<file path="src/rtl/sync_down_timer_if.sv">
// ---------------------------------------------------------------------------
// sync_down_timer_if
//   Control/status bundle for sync_down_timer.
//
//   Handshake: there is no valid/ready pair. start and stop are single-cycle
//   command strobes sampled on the rising clock edge. en is a level-qualified
//   count tick. q/busy/done are registered status outputs with no
//   combinational path from any input.
//
//   Signals
//     start     : load load_val/periodic and begin counting (1-cycle pulse)
//     stop      : abort count, return to idle
//     en        : count-enable tick
//     periodic  : 1 = auto-reload, 0 = one-shot (sampled with start)
//     load_val  : start/period value (sampled with start)
//     q         : current count
//     busy      : high while counting
//     done      : one-cycle expiry pulse
//     dbg_state : FSM state (0 = IDLE, 1 = COUNT) for observation
// ---------------------------------------------------------------------------
interface sync_down_timer_if #(
    parameter int WIDTH = 4
);
    logic             start;
    logic             stop;
    logic             en;
    logic             periodic;
    logic [WIDTH-1:0] load_val;
    logic [WIDTH-1:0] q;
    logic             busy;
    logic             done;
    logic             dbg_state;

    modport master (
        output start, stop, en, periodic, load_val,
        input  q, busy, done, dbg_state
    );

    modport slave (
        input  start, stop, en, periodic, load_val,
        output q, busy, done, dbg_state
    );
endinterface

</file>
<file path="src/rtl/sync_down_timer.sv">
// ---------------------------------------------------------------------------
// sync_down_timer
//   Synchronous programmable down-counter timer with one-shot and periodic
//   modes. Loads a start value, decrements on each en tick, and flags expiry
//   with a one-cycle done pulse. All state lives on the single clk domain.
//
//   Ports
//     clk : system clock, all updates on the rising edge
//     rst : synchronous active-high reset
//     bus : sync_down_timer_if.slave (commands in, q/busy/done out)
//
//   Per-edge priority: rst > stop > start > count.
// ---------------------------------------------------------------------------
module sync_down_timer #(
    parameter int WIDTH = 4
) (
    input  logic               clk,
    input  logic               rst,
    sync_down_timer_if.slave   bus
);

    typedef enum logic {
        IDLE  = 1'b0,
        COUNT = 1'b1
    } state_t;

    state_t           state_q, state_d;
    logic [WIDTH-1:0] q_q, q_d;
    logic             done_q, done_d;
    logic [WIDTH-1:0] period_q, period_d;
    logic             mode_q, mode_d;

    // Expiry condition when counting: the tick that takes q from 1 to "0".
    logic expire_now;
    assign expire_now = (state_q == COUNT) && bus.en && (q_q <= WIDTH'(1));

    always_ff @(posedge clk) begin
        if (rst) begin
            state_q  <= IDLE;
            q_q      <= '0;
            done_q   <= 1'b0;
            period_q <= '0;
            mode_q   <= 1'b0;
        end else begin
            state_q  <= state_d;
            q_q      <= q_d;
            done_q   <= done_d;
            period_q <= period_d;
            mode_q   <= mode_d;
        end
    end

    always_comb begin
        state_d  = state_q;
        q_d      = q_q;
        done_d   = 1'b0;
        period_d = period_q;
        mode_d   = mode_q;

        if (bus.stop) begin
            // stop in IDLE has no effect; in COUNT it aborts without done.
            if (state_q == COUNT) begin
                state_d = IDLE;
                q_d     = '0;
            end
        end else if (bus.start) begin
            period_d = bus.load_val;
            mode_d   = bus.periodic;
            if (bus.load_val == '0) begin
                // Zero load expires immediately and never enters COUNT.
                state_d = IDLE;
                q_d     = '0;
                done_d  = 1'b1;
            end else begin
                state_d = COUNT;
                q_d     = bus.load_val;
                // A restart landing on an expiry edge still reports that expiry.
                done_d  = expire_now;
            end
        end else if (state_q == COUNT && bus.en) begin
            if (q_q > WIDTH'(1)) begin
                q_d = q_q - WIDTH'(1);
            end else begin
                done_d = 1'b1;
                if (mode_q) begin
                    q_d = period_q;
                end else begin
                    q_d     = '0;
                    state_d = IDLE;
                end
            end
        end
    end

    assign bus.q         = q_q;
    assign bus.busy      = (state_q == COUNT);
    assign bus.done      = done_q;
    assign bus.dbg_state = state_q;

endmodule

</file>
<file path="src/flat_wrapper.sv">
// flat-port wrapper written by rule: the top's interface ports become plain ports
module sync_down_timer_flat 
#(
    parameter int WIDTH = 4
)
  (clk, rst, bus_start, bus_stop, bus_en, bus_periodic, bus_load_val, bus_q, bus_busy, bus_done, bus_dbg_state);
  sync_down_timer_if #(.WIDTH(WIDTH)) bus_i ();
  input  logic clk;
  input  logic rst;
  input wire logic [$bits(bus_i.start)-1:0] bus_start;
  input wire logic [$bits(bus_i.stop)-1:0] bus_stop;
  input wire logic [$bits(bus_i.en)-1:0] bus_en;
  input wire logic [$bits(bus_i.periodic)-1:0] bus_periodic;
  input wire logic [$bits(bus_i.load_val)-1:0] bus_load_val;
  output wire logic [$bits(bus_i.q)-1:0] bus_q;
  output wire logic [$bits(bus_i.busy)-1:0] bus_busy;
  output wire logic [$bits(bus_i.done)-1:0] bus_done;
  output wire logic [$bits(bus_i.dbg_state)-1:0] bus_dbg_state;
  assign bus_i.start = bus_start;
  assign bus_i.stop = bus_stop;
  assign bus_i.en = bus_en;
  assign bus_i.periodic = bus_periodic;
  assign bus_i.load_val = bus_load_val;
  assign bus_q = bus_i.q;
  assign bus_busy = bus_i.busy;
  assign bus_done = bus_i.done;
  assign bus_dbg_state = bus_i.dbg_state;
  sync_down_timer #(.WIDTH(WIDTH)) u_core (.clk(clk), .rst(rst), .bus(bus_i));
endmodule
</file>
<file path="config.mk">
export PLATFORM = asap7
export DESIGN_NAME = sync_down_timer_flat
export DESIGN_NICKNAME = d
export VERILOG_FILES = /design/src/rtl/sync_down_timer_if.sv /design/src/rtl/sync_down_timer.sv /design/src/flat_wrapper.sv
export SDC_FILE = /design/constraint.sdc
export NUM_CORES = 1
export LEC_CHECK = 0
export ABC_CLOCK_PERIOD_IN_PS = 390
export BUFFER_PORTS_ARGS = -buffer_cell BUFx2_ASAP7_75t_R
export CORE_MARGIN = 2
export CORE_UTILIZATION = 53
export CORNER = BC
export DETAILED_ROUTE_END_ITERATION = 12
export PLACE_DENSITY_LB_ADDON = 0.25
export SLEW_MARGIN = 20
export SYNTH_ARGS = -nofsm -noshare
export SYNTH_HDL_FRONTEND = slang
export SYNTH_SLANG_ARGS = --single-unit
</file>
<file path="constraint.sdc">
# times in ps, capacitances in fF
create_clock -name clk -period 390 [get_ports clk]
set_input_delay 39 -clock clk [delete_from_list [all_inputs] [get_ports clk]]
set_output_delay 39 -clock clk [all_outputs]
set_load 2 [all_outputs]
</file>
==> impl_metrics.py, run 1 <==
metrics = {
    "critical_path": {
        "cp_num_buf_inv": 2,
        "crit_path_end_kind": "primary output",
        "r2r-start": "u_core.bus.q[1]",
        "path_max_fanout": 6,
        "r2r_cells": 4,
        "crit_cells": 2,
        "worst_ep_required_time_ps": 351,
        "crit_chain": "INVx2 > BUFx2",
        "r2r-end": "u_core.bus.q[0]",
        "arrival_ps": 116,
        "r2r_slack_ps": 245,
        "cp_slowest_cell": "DFFHQNx1",
        "cp_top_family": "flip-flops",
        "cp-start-kind": "flop",
        "slowest_delay_ps": 49,
        "worstSetupPathType": "flop to primary output",
    },
    "place": {
        "io_buffer_count": 16,
        "dpl-instance-area_um2": 10.73,
        "placed_cells": 111,
        "routabilityCongestion": 0.5374,
        "hpwl_um": 161,
    },
    "route": {
        "dr_total_vias": 717,
        "wl_um": 200,
        "detail_route.iter0.violations": 24,
        "dr.pass1.iters": 2,
        "ant_nets": 0,
        "drc": 0,
        "wl_per_cell_um": 1.739,
        "vias_per_cell": 6.235,
    },
    "finish": {
        "nets": 98,
        "antenna_cells": 0,
        "final_cell_mix": "19 x BUFx2, 11 x DFFHQNx1, 6 x OA211x2, 6 x OA21x2, 6 x AO21x1",
        "fin_area_um2": 11.18,
        "drive_gt1_share_pct": 44.83,
        "syn2layout_area_growth_pct": 23.12,
        "layout_commonest_cell": "BUFx2",
        "stdcell_count": 115,
    },
    "timing": {
        "slew_headroom_pct": 86.89,
        "tightestPinTransition_ps": 41.94,
        "period_minus_slack_ps": 154.8,
        "finalSetupViolations": 0,
        "fmax_mhz": 6461,
        "grt_setup_unrepaired": "false",
        "fin_worst_skew_ps": 2.387,
        "hold_viol": 0,
        "finalCritPeriodShare_pct": 39.69,
        "slew_viol_final": 0,
        "setup-tns-final_ps": 0,
    },
    "clock_network": {
        "clk_latency_ps": 31,
        "cts_tree": "built",
        "cts_buffer_depth": 2,
        "cts-root-buf": "BUFx2",
        "cts_hold_buf": 0,
        "cts_resized": 0,
        "path_clk_slew_ps": 17,
        "cts_made_buffers": 3,
        "cts_htree_levels": 1,
        "clock_sinks": 11,
        "postCtsSetupBuffers": 0,
    },
    "logic_synthesis": {
        "ys_types": 24,
        "synthesis.nets": 80,
        "synthCells": 70,
        "synth_area_leader_cell": "DFFHQNx1",
        "ys_ff_latch": 11,
        "yosysSeqAreaShare_pct": 35.31,
        "yosys_warnings": 1,
        "syn_area_um2": 9.083,
        "ys_top_cells_by_area": "DFFHQNx1 35%, OA211x2 7.7%, OA21x2 6.7%",
        "synth_area_per_cell_um2": 0.1298,
        "synth_top_area_share_pct": 35.31,
    },
    "global_route": {
        "grt_use_m3_pct": 7.377,
        "groute.usage.overall_pct": 3.984,
        "grt_util_m4_pct": 2.498,
        "overflow": 0,
        "grt_pass1_vias": 678,
        "grt_pass1_wl_um": 330,
        "grt_max_degree": 12,
        "busiest_layer": "M2",
        "use_m2_pct": 7.835,
    },
    "die": {
        "rows": 14,
        "dieArea_um2": 66.24,
        "core_um2": 15.31,
        "pin_count": 17,
        "fp.dieH_um": 8.139,
        "die_x_um": 8.139,
        "start_util_pct": 59.33,
    },
    "power": {
        "power.density_nw_per_um2": 9936,
        "p_leak_nw": 6.472,
        "ir_drop_mv": 3.119,
        "p_total_uw": 111.1,
    },
    "worst_hold_path": {
        "min-delay-start": "rst",
        "holdPathEnd": "u_core.period_q[0]",
        "whs_path_depth": 2,
        "hold_path.class": "input port to flop",
    },
    "outcome": {
        "status": "complete, no violations",
    },
    "job": {
        "maxCapViolCount": 0,
    },
}
[sequential cells by signal (all words and copies together) (netlist names)]
name and count:
u_core.bus.q 4, u_core.bus.busy 1, u_core.bus.done 1, u_core.period_q 4, u_core.mode_q 1
[worst max path at each step]
stage | startpoint | end | slack (ps)
global placement | bus_start | u_core.bus.q[1] | 221
floorplan | u_core.bus.q[1] | u_core.bus.q[3] | 249
global route | u_core.bus.q[2] | bus_q[2] | 229
CTS | u_core.bus.q[2] | bus_q[2] | 235
finish | u_core.bus.q[2] | bus_q[2] | 235
detailed placement | bus_start | u_core.bus.q[1] | 218
[metrics by stage]
step	worst slack, ps	utilization [%]	hold slack [ps]
after detailed placement	218.0	70.10	39.57
after global placement	221.3	70.10	40.08
after CTS	234.9	73.05	21.02
after global routing	229.3	73.05	21.51
after floorplan	248.7	-	34.26
final	235.2	73.05	21.57
[synthesized netlist by cell type]
master,count
AND3x1,4
AND4x1,1
AO21x1,6
AO32x1,3
AO33x2,1
AOI211x1,2
AOI221x1,1
BUFx2,1
BUFx4f,1
BUFx6f,1
DFFHQNx1,11
INVx1,5
INVx2,4
INVx5,1
NAND2x1,4
NOR2x1,5
NOR3x1,1
OA211x2,6
OA21x2,6
OAI21x1,1
OR2x6,1
OR3x1,1
OR4x1,2
OR5x1,1
[kinds of logic after synthesis]
logic type	synth area share [%]
AOI/OAI and AO/OA	33.07
buffers and inverters	9.791
DFF	35.31
and+or+nand+nor	21.83
[cell type report]
| type | count | area [µm²] |
|---|---|---|
| Timing Repair Buffer | 16 | 1.166 |
| Multi-Input combinational cell | 46 | 4.986 |
| Clock buffer | 4 | 0.4520 |
| Fill cell | 76 | 4.126 |
| Inverter | 10 | 0.5540 |
| Sequential cell | 11 | 3.208 |
| Tap cell | 28 | 0.8165 |
[routing by layer]
metal  vias up  part of all wire (%)  wire (µm)
M1         290                     -          -
M2         376                    37         73
M3          41                    47         94
M4          10                    11         22
M5           0                   4.5          9
M6           0                     0          0
M7           -                     0          0
[power by group]
| group | switching, mW | internal, mW | total, mW |
|---|---|---|---|
| Sequential | 0.00279 | 0.0453 | 0.0481 |
| Clock | 0.0153 | 0.0275 | 0.0428 |
| Combinational | 0.0101 | 0.0101 | 0.0203 |
| Total | 0.0282 | 0.0829 | 0.111 |
(Power assumes the default switching activity.)
==> run 2: changes to the inputs <==
ABC_AREA = 1   (was default)
ABC_CLOCK_PERIOD_IN_PS = 143   (was 390)
clock period = 143 ps   (was 390 ps; I/O delays follow)
==> run 2 against run 1 <==
Net effect:
- first-iteration DRC count is 63% lower
- critical path type is now flop to flop
- non-clock buffer count up 2
- die area rose by 12%
- combinational power increased to 4.4 times the previous value
- count of clock-buffer cells in the layout is the same
- global-route usage shrank 0.60 points
- clock skew fell by 0.43 ps
- flip-flop and latch count unchanged
- synthesized cell count up 37%
- register-to-register slack worse by 230 ps
==> impl_metrics.py, run 2 <==
metrics = {
    "timing": {
        "period_minus_slack_ps": 132.8,
        "slew_headroom_pct": 82.82,
        "grt_setup_unrepaired": "false",
        "fin_worst_skew_ps": 1.952,
        "finalSetupViolations": 0,
        "tightestPinTransition_ps": 54.98,
        "finalCritPeriodShare_pct": 92.84,
        "hold_viol": 0,
        "fmax_mhz": 7532,
        "slew_viol_final": 0,
        "setup-tns-final_ps": 0,
    },
    "logic_synthesis": {
        "synthesis.nets": 106,
        "async_flop_share_pct": 0,
        "ys_types": 22,
        "yosys-top-cells-count": "14 x INVx1, 13 x AOI21x1, 11 x DFFHQNx1",
        "synthCells": 96,
        "synth_area_per_cell_um2": 0.1169,
        "yosysMostFrequentCell": "INVx1",
        "synth_flop_cell": "DFFHQNx1",
        "yosys_warnings": 1,
        "yosysSeqAreaShare_pct": 28.57,
        "ys_ff_latch": 11,
        "ys_top_cells_by_area": "DFFHQNx1 29%, AOI21x1 14%, OAI21x1 10%",
        "syn_area_um2": 11.23,
        "synth_top_area_share_pct": 28.57,
        "synth_area_leader_cell": "DFFHQNx1",
    },
    "die": {
        "pin_count": 17,
        "dieArea_um2": 73.99,
        "start_util_pct": 57.29,
        "fp.dieH_um": 8.602,
        "die_x_um": 8.602,
        "rows": 16,
        "core_um2": 19.60,
    },
    "critical_path": {
        "arrival_ps": 154,
        "crit_path_end_kind": "flop",
        "cp-start-kind": "flop",
        "worst_ep_required_time_ps": 165,
        "path_max_fanout": 7,
        "worstSetupPathType": "flop to flop",
        "r2r_slack_ps": 10,
    },
    "place": {
        "io_buffer_count": 16,
        "hpwl_um": 159.1,
        "routabilityCongestion": 0.5357,
        "dpl-instance-area_um2": 12.90,
    },
    "route": {
        "dr.pass1.iters": 2,
        "ant_nets": 0,
        "drt-m2-wl_um": 69,
        "wl_m3_um": 80,
        "wl_um": 183,
        "top_layer": "M5",
        "vias_per_cell": 5.310,
        "route.m4.wl_um": 28,
        "detail_route.iter0.violations": 9,
        "wl_per_cell_um": 1.262,
        "drc": 0,
        "dr_total_vias": 770,
    },
    "outcome": {
        "status": "complete, no violations",
    },
    "finish": {
        "layout_commonest_cell": "BUFx2",
        "drive_gt1_share_pct": 38.05,
        "nets": 124,
        "antenna_cells": 0,
        "final_cell_mix": "21 x BUFx2, 14 x INVx1, 13 x AOI21x1",
        "fin_area_um2": 13.27,
        "fill_cells": 114,
        "syn2layout_area_growth_pct": 18.18,
    },
    "global_route": {
        "groute.usage.overall_pct": 3.384,
        "overflow": 0,
        "grt_pass1_wl_um": 331,
        "grt_pass1_vias": 743,
        "grt_max_degree": 9,
    },
    "power": {
        "power.density_nw_per_um2": 22600,
        "p_leak_nw": 7.642,
        "ir_drop_mv": 6.415,
    },
    "worst_hold_path": {
        "hold_path.class": "input port to flop",
    },
    "clock_network": {
        "path_clk_slew_ps": 16,
        "cts_tree": "built",
        "postCtsSetupBuffers": 0,
        "cts_made_buffers": 3,
        "clock_sinks": 11,
        "cts_buffer_depth": 2,
        "clk_latency_ps": 30,
        "cts-root-buf": "BUFx2",
        "cts_htree_levels": 1,
    },
    "job": {
        "maxCapViolCount": 0,
    },
}
[run 2: final timing paths]
| path | startpoint | to | cells past startpoint |
|---|---|---|---|
| worst max-delay path | u_core.bus.q[1] | u_core.bus.q[0] | 6 |
| worst min-delay path | rst | u_core.period_q[1] | 3 |
| worst max register to register | u_core.bus.q[1] | u_core.bus.q[0] | 6 |
| worst min register to register | u_core.period_q[1] | u_core.period_q[1] | 2 |
[run 2: layout make-up]
cell class | count | area (µm²) | share of cell area, %
Multi-Input combinational cell | 61 | 6.503 | 49.01
Clock buffer | 4 | 0.2916 | 2.198
Timing Repair Buffer | 18 | 1.327 | 10.00
Inverter | 19 | 1.006 | 7.582
Sequential cell | 11 | 3.208 | 24.18
Tap cell | 32 | 0.9331 | 7.033
[run 2: layer usage]
metal	up-vias	GRT usage (%)
M7	-	0
M6	0	0
M5	0	1.477
M4	9	2.701
M3	31	6.016
M2	396	6.483
M1	334	-
[run 2: repair_timing]
action | 4_1_cts | 5_1_grt
hold buffers | 1 | 0
hold endpoints to repair | 2 | 0
resized for setup | 0 | 0
[run 2: worst max-delay path, cell delays in order, from the launching register on]
cell and delay (ps):
DFFHQNx1 60, INVx5 10, NOR2x2 16, INVx1 10, AOI21x1 10, NAND2x1 8
AOI21x1 9
[run 2: report_power, final]
| group | internal (mW) | switching, mW |
|---|---|---|
| combinational | 0.0365 | 0.0524 |
| sequential | 0.125 | 0.00964 |
| clock | 0.0371 | 0.0391 |
[run 2: kinds of logic after synthesis]
kind of cell | count (synthesis) | synth area share [%]
compound gates | 29 | 28.83
buf+inv | 24 | 13.51
flops | 11 | 28.57
simple gates | 32 | 29.09
[run 2: metrics by stage]
stage	total power, mW	hold WS (ps)	util [%]	std cells	setup slack, ps
2_1_floorplan	0.2132	9.034	-	96	9.254
3_3_place_gp	0.2272	25.97	65.85	140	9.866
3_5_place_dp	0.2278	26.42	65.85	140	7.765
4_1_cts	0.3020	3.333	67.71	145	9.650
5_1_grt	0.3098	2.443	67.71	145	5.138
6_report	0.2998	3.972	67.71	145	10.24
==> run 3: changes to the inputs <==
ABC_CLOCK_PERIOD_IN_PS = 145   (was 143)
REMOVE_ABC_BUFFERS = 1   (was default)
clock period = 145 ps   (was 143 ps; I/O delays follow)
==> run 3 against run 2 <==
Net effect:
- register-to-register slack better by 2 ps
- first-iteration DRC count decreased by 22%
- final area did not move
- critical endpoint unchanged
- largest cell class unchanged
- setup slack better by 2.0 ps
- cell count is the same
- global-route usage increased by 0.15 points
==> impl_metrics.py, run 3 (synthesis gave the netlist of run 2 again) <==
metrics = {
    "outcome": {
        "status": "complete, no violations",
    },
    "route": {
        "ant_nets": 0,
        "detail_route.iter0.violations": 7,
        "drt-m2-wl_um": 75,
        "route.m4.wl_um": 20,
        "dr.pass1.iters": 2,
        "wl_m3_um": 93,
        "vias_per_cell": 5.331,
        "wl_per_cell_um": 1.359,
        "wl_um": 197,
        "drc": 0,
        "dr_total_vias": 773,
    },
    "power": {
        "internal_power_uw": 196.0,
        "p_leak_nw": 7.642,
        "ir_drop_mv": 6.876,
        "p_sw_share_pct": 34.14,
        "power.density_nw_per_um2": 22430,
        "p_clk_share_pct": 25.6,
        "switching_power_uw": 101.6,
        "p_seq_share_pct": 44.7,
        "p_comb_share_pct": 29.7,
    },
    "critical_path": {
        "cp_slowest_cell": "DFFHQNx1",
        "r2r_slack_ps": 12,
        "worst_ep_required_time_ps": 167,
        "r2r-start": "u_core.bus.q[1]",
        "cp_num_buf_inv": 2,
        "path_max_fanout": 7,
        "worstSetupPathType": "flop to flop",
        "r2r_cells": 6,
        "crit_path_end_kind": "flop",
        "cp_top_family": "flip-flops",
        "crit_chain": "INVx5 > NOR2x2 > INVx1 > AOI21x1 > NAND2x1 > AOI21x1",
        "crit_path_frequent_cell": "AOI21x1",
        "arrival_ps": 155,
        "r2r-end": "u_core.bus.q[0]",
        "cp-start-kind": "flop",
        "slowest_delay_ps": 60,
    },
    "timing": {
        "fmax_mhz": 7535,
        "fin_worst_skew_ps": 1.508,
        "slew_viol_final": 0,
        "hold_viol": 0,
        "grt_setup_unrepaired": "false",
        "finalCritPeriodShare_pct": 91.53,
        "finalSetupViolations": 0,
        "setup_slack_ps": 12.28,
        "period_minus_slack_ps": 132.7,
        "tightestPinTransition_ps": 57.04,
        "setup-tns-final_ps": 0,
        "slew_headroom_pct": 82.18,
    },
    "die": {
        "fp.dieH_um": 8.602,
        "start_util_pct": 57.29,
        "pin_count": 17,
        "dieArea_um2": 73.99,
        "die_x_um": 8.602,
        "rows": 16,
        "core_um2": 19.60,
    },
    "global_route": {
        "overflow": 0,
        "grt_max_degree": 9,
        "grt_pass1_vias": 779,
        "grt_pass1_wl_um": 344,
        "groute.usage.overall_pct": 3.533,
    },
    "clock_network": {
        "cts_buffer_depth": 2,
        "clk_latency_ps": 30,
        "cts_hold_buf": 1,
        "cts_resized": 0,
        "postCtsSetupBuffers": 0,
        "cts_htree_levels": 1,
        "path_clk_slew_ps": 16,
        "cts_tree": "built",
        "cts-root-buf": "BUFx2",
        "clock_sinks": 11,
        "cts_made_buffers": 3,
    },
    "finish": {
        "fin_util_pct": 67.71,
        "drive_gt1_share_pct": 38.05,
        "antenna_cells": 0,
        "regArea_um2": 3.208,
        "fill_cells": 119,
        "final_cell_mix": "21 x BUFx2, 14 x INVx1, 13 x AOI21x1",
        "layout_commonest_cell": "BUFx2",
        "syn2layout_area_growth_pct": 18.18,
        "multi_input_area_um2": 6.503,
        "nets": 124,
    },
    "worst_hold_path": {
        "hold_path.class": "input port to flop",
        "holdPathEnd": "u_core.mode_q",
        "whs_path_depth": 2,
        "min-delay-start": "bus_periodic",
    },
    "place": {
        "io_buffer_count": 16,
        "dp_slack_ps": 9.663,
        "routabilityCongestion": 0.5071,
        "hpwl_um": 167.2,
    },
    "job": {
        "maxCapViolCount": 0,
    },
}
[run 3: worst reg2reg max path, stage delays in order, from the launching register on]
cell and delay (ps):
DFFHQNx1 60, INVx5 11, NOR2x2 17, INVx1 11
AOI21x1 10, NAND2x1 8, AOI21x1 9
[run 3: cell type report]
cell class              instances  share of cell area (%)
repair buffers                 18                   10.00
inverters                      19                   7.582
multi-input cells              61                   49.01
well taps                      32                   7.033
clock buffers                   4                   2.198
flip-flops and latches         11                   24.18
[run 3: power by group through the flow]
stage	clock network [mW]	registers, mW	logic (mW)
finish	0.0762	0.133	0.0885
global route	0.0815	0.133	0.0931
CTS	0.0761	0.133	0.0893
detailed placement	0	0.137	0.0884
global placement	0	0.137	0.0876
floorplan	0	0.137	0.0659
[run 3: how the worst max path moves through the flow]
stage	start	endpoint	slack, ps	cells past startpoint
2_1_floorplan	u_core.bus.q[2]	u_core.bus.busy	11	5
3_3_place_gp	u_core.bus.q[1]	u_core.bus.busy	13	5
3_5_place_dp	u_core.bus.q[1]	u_core.bus.busy	10	5
4_1_cts	u_core.bus.q[1]	bus_q[1]	12	2
5_1_grt	u_core.bus.q[1]	u_core.bus.busy	6	5
6_report	u_core.bus.q[1]	u_core.bus.q[0]	12	6
[run 3: per-stage QoR]
| stage | hold WS (ps) | total power, mW | std cells | area, µm² |
|---|---|---|---|---|
| floorplan | 9.234 | 0.2028 | 91 | 10.72 |
| global placement | 26.02 | 0.2242 | 140 | 12.90 |
| detailed placement | 26.58 | 0.2252 | 140 | 12.90 |
| CTS | 4.047 | 0.2985 | 145 | 13.27 |
| global route | 2.944 | 0.3079 | 145 | 13.27 |
| finish | 4.020 | 0.2976 | 145 | 13.27 |
[run 3: metal layers]
| metal | global-route usage (%) | vias up | share of wire [%] |
|---|---|---|---|
| M3 | 6.748 | 37 | 47 |
| M7 | 0 | - | 0 |
| M2 | 6.856 | 392 | 38 |
| M5 | 1.641 | 0 | 3.6 |
| M6 | 0 | 0 | 0 |
| M4 | 1.999 | 10 | 10 |
| M1 | - | 334 | - |
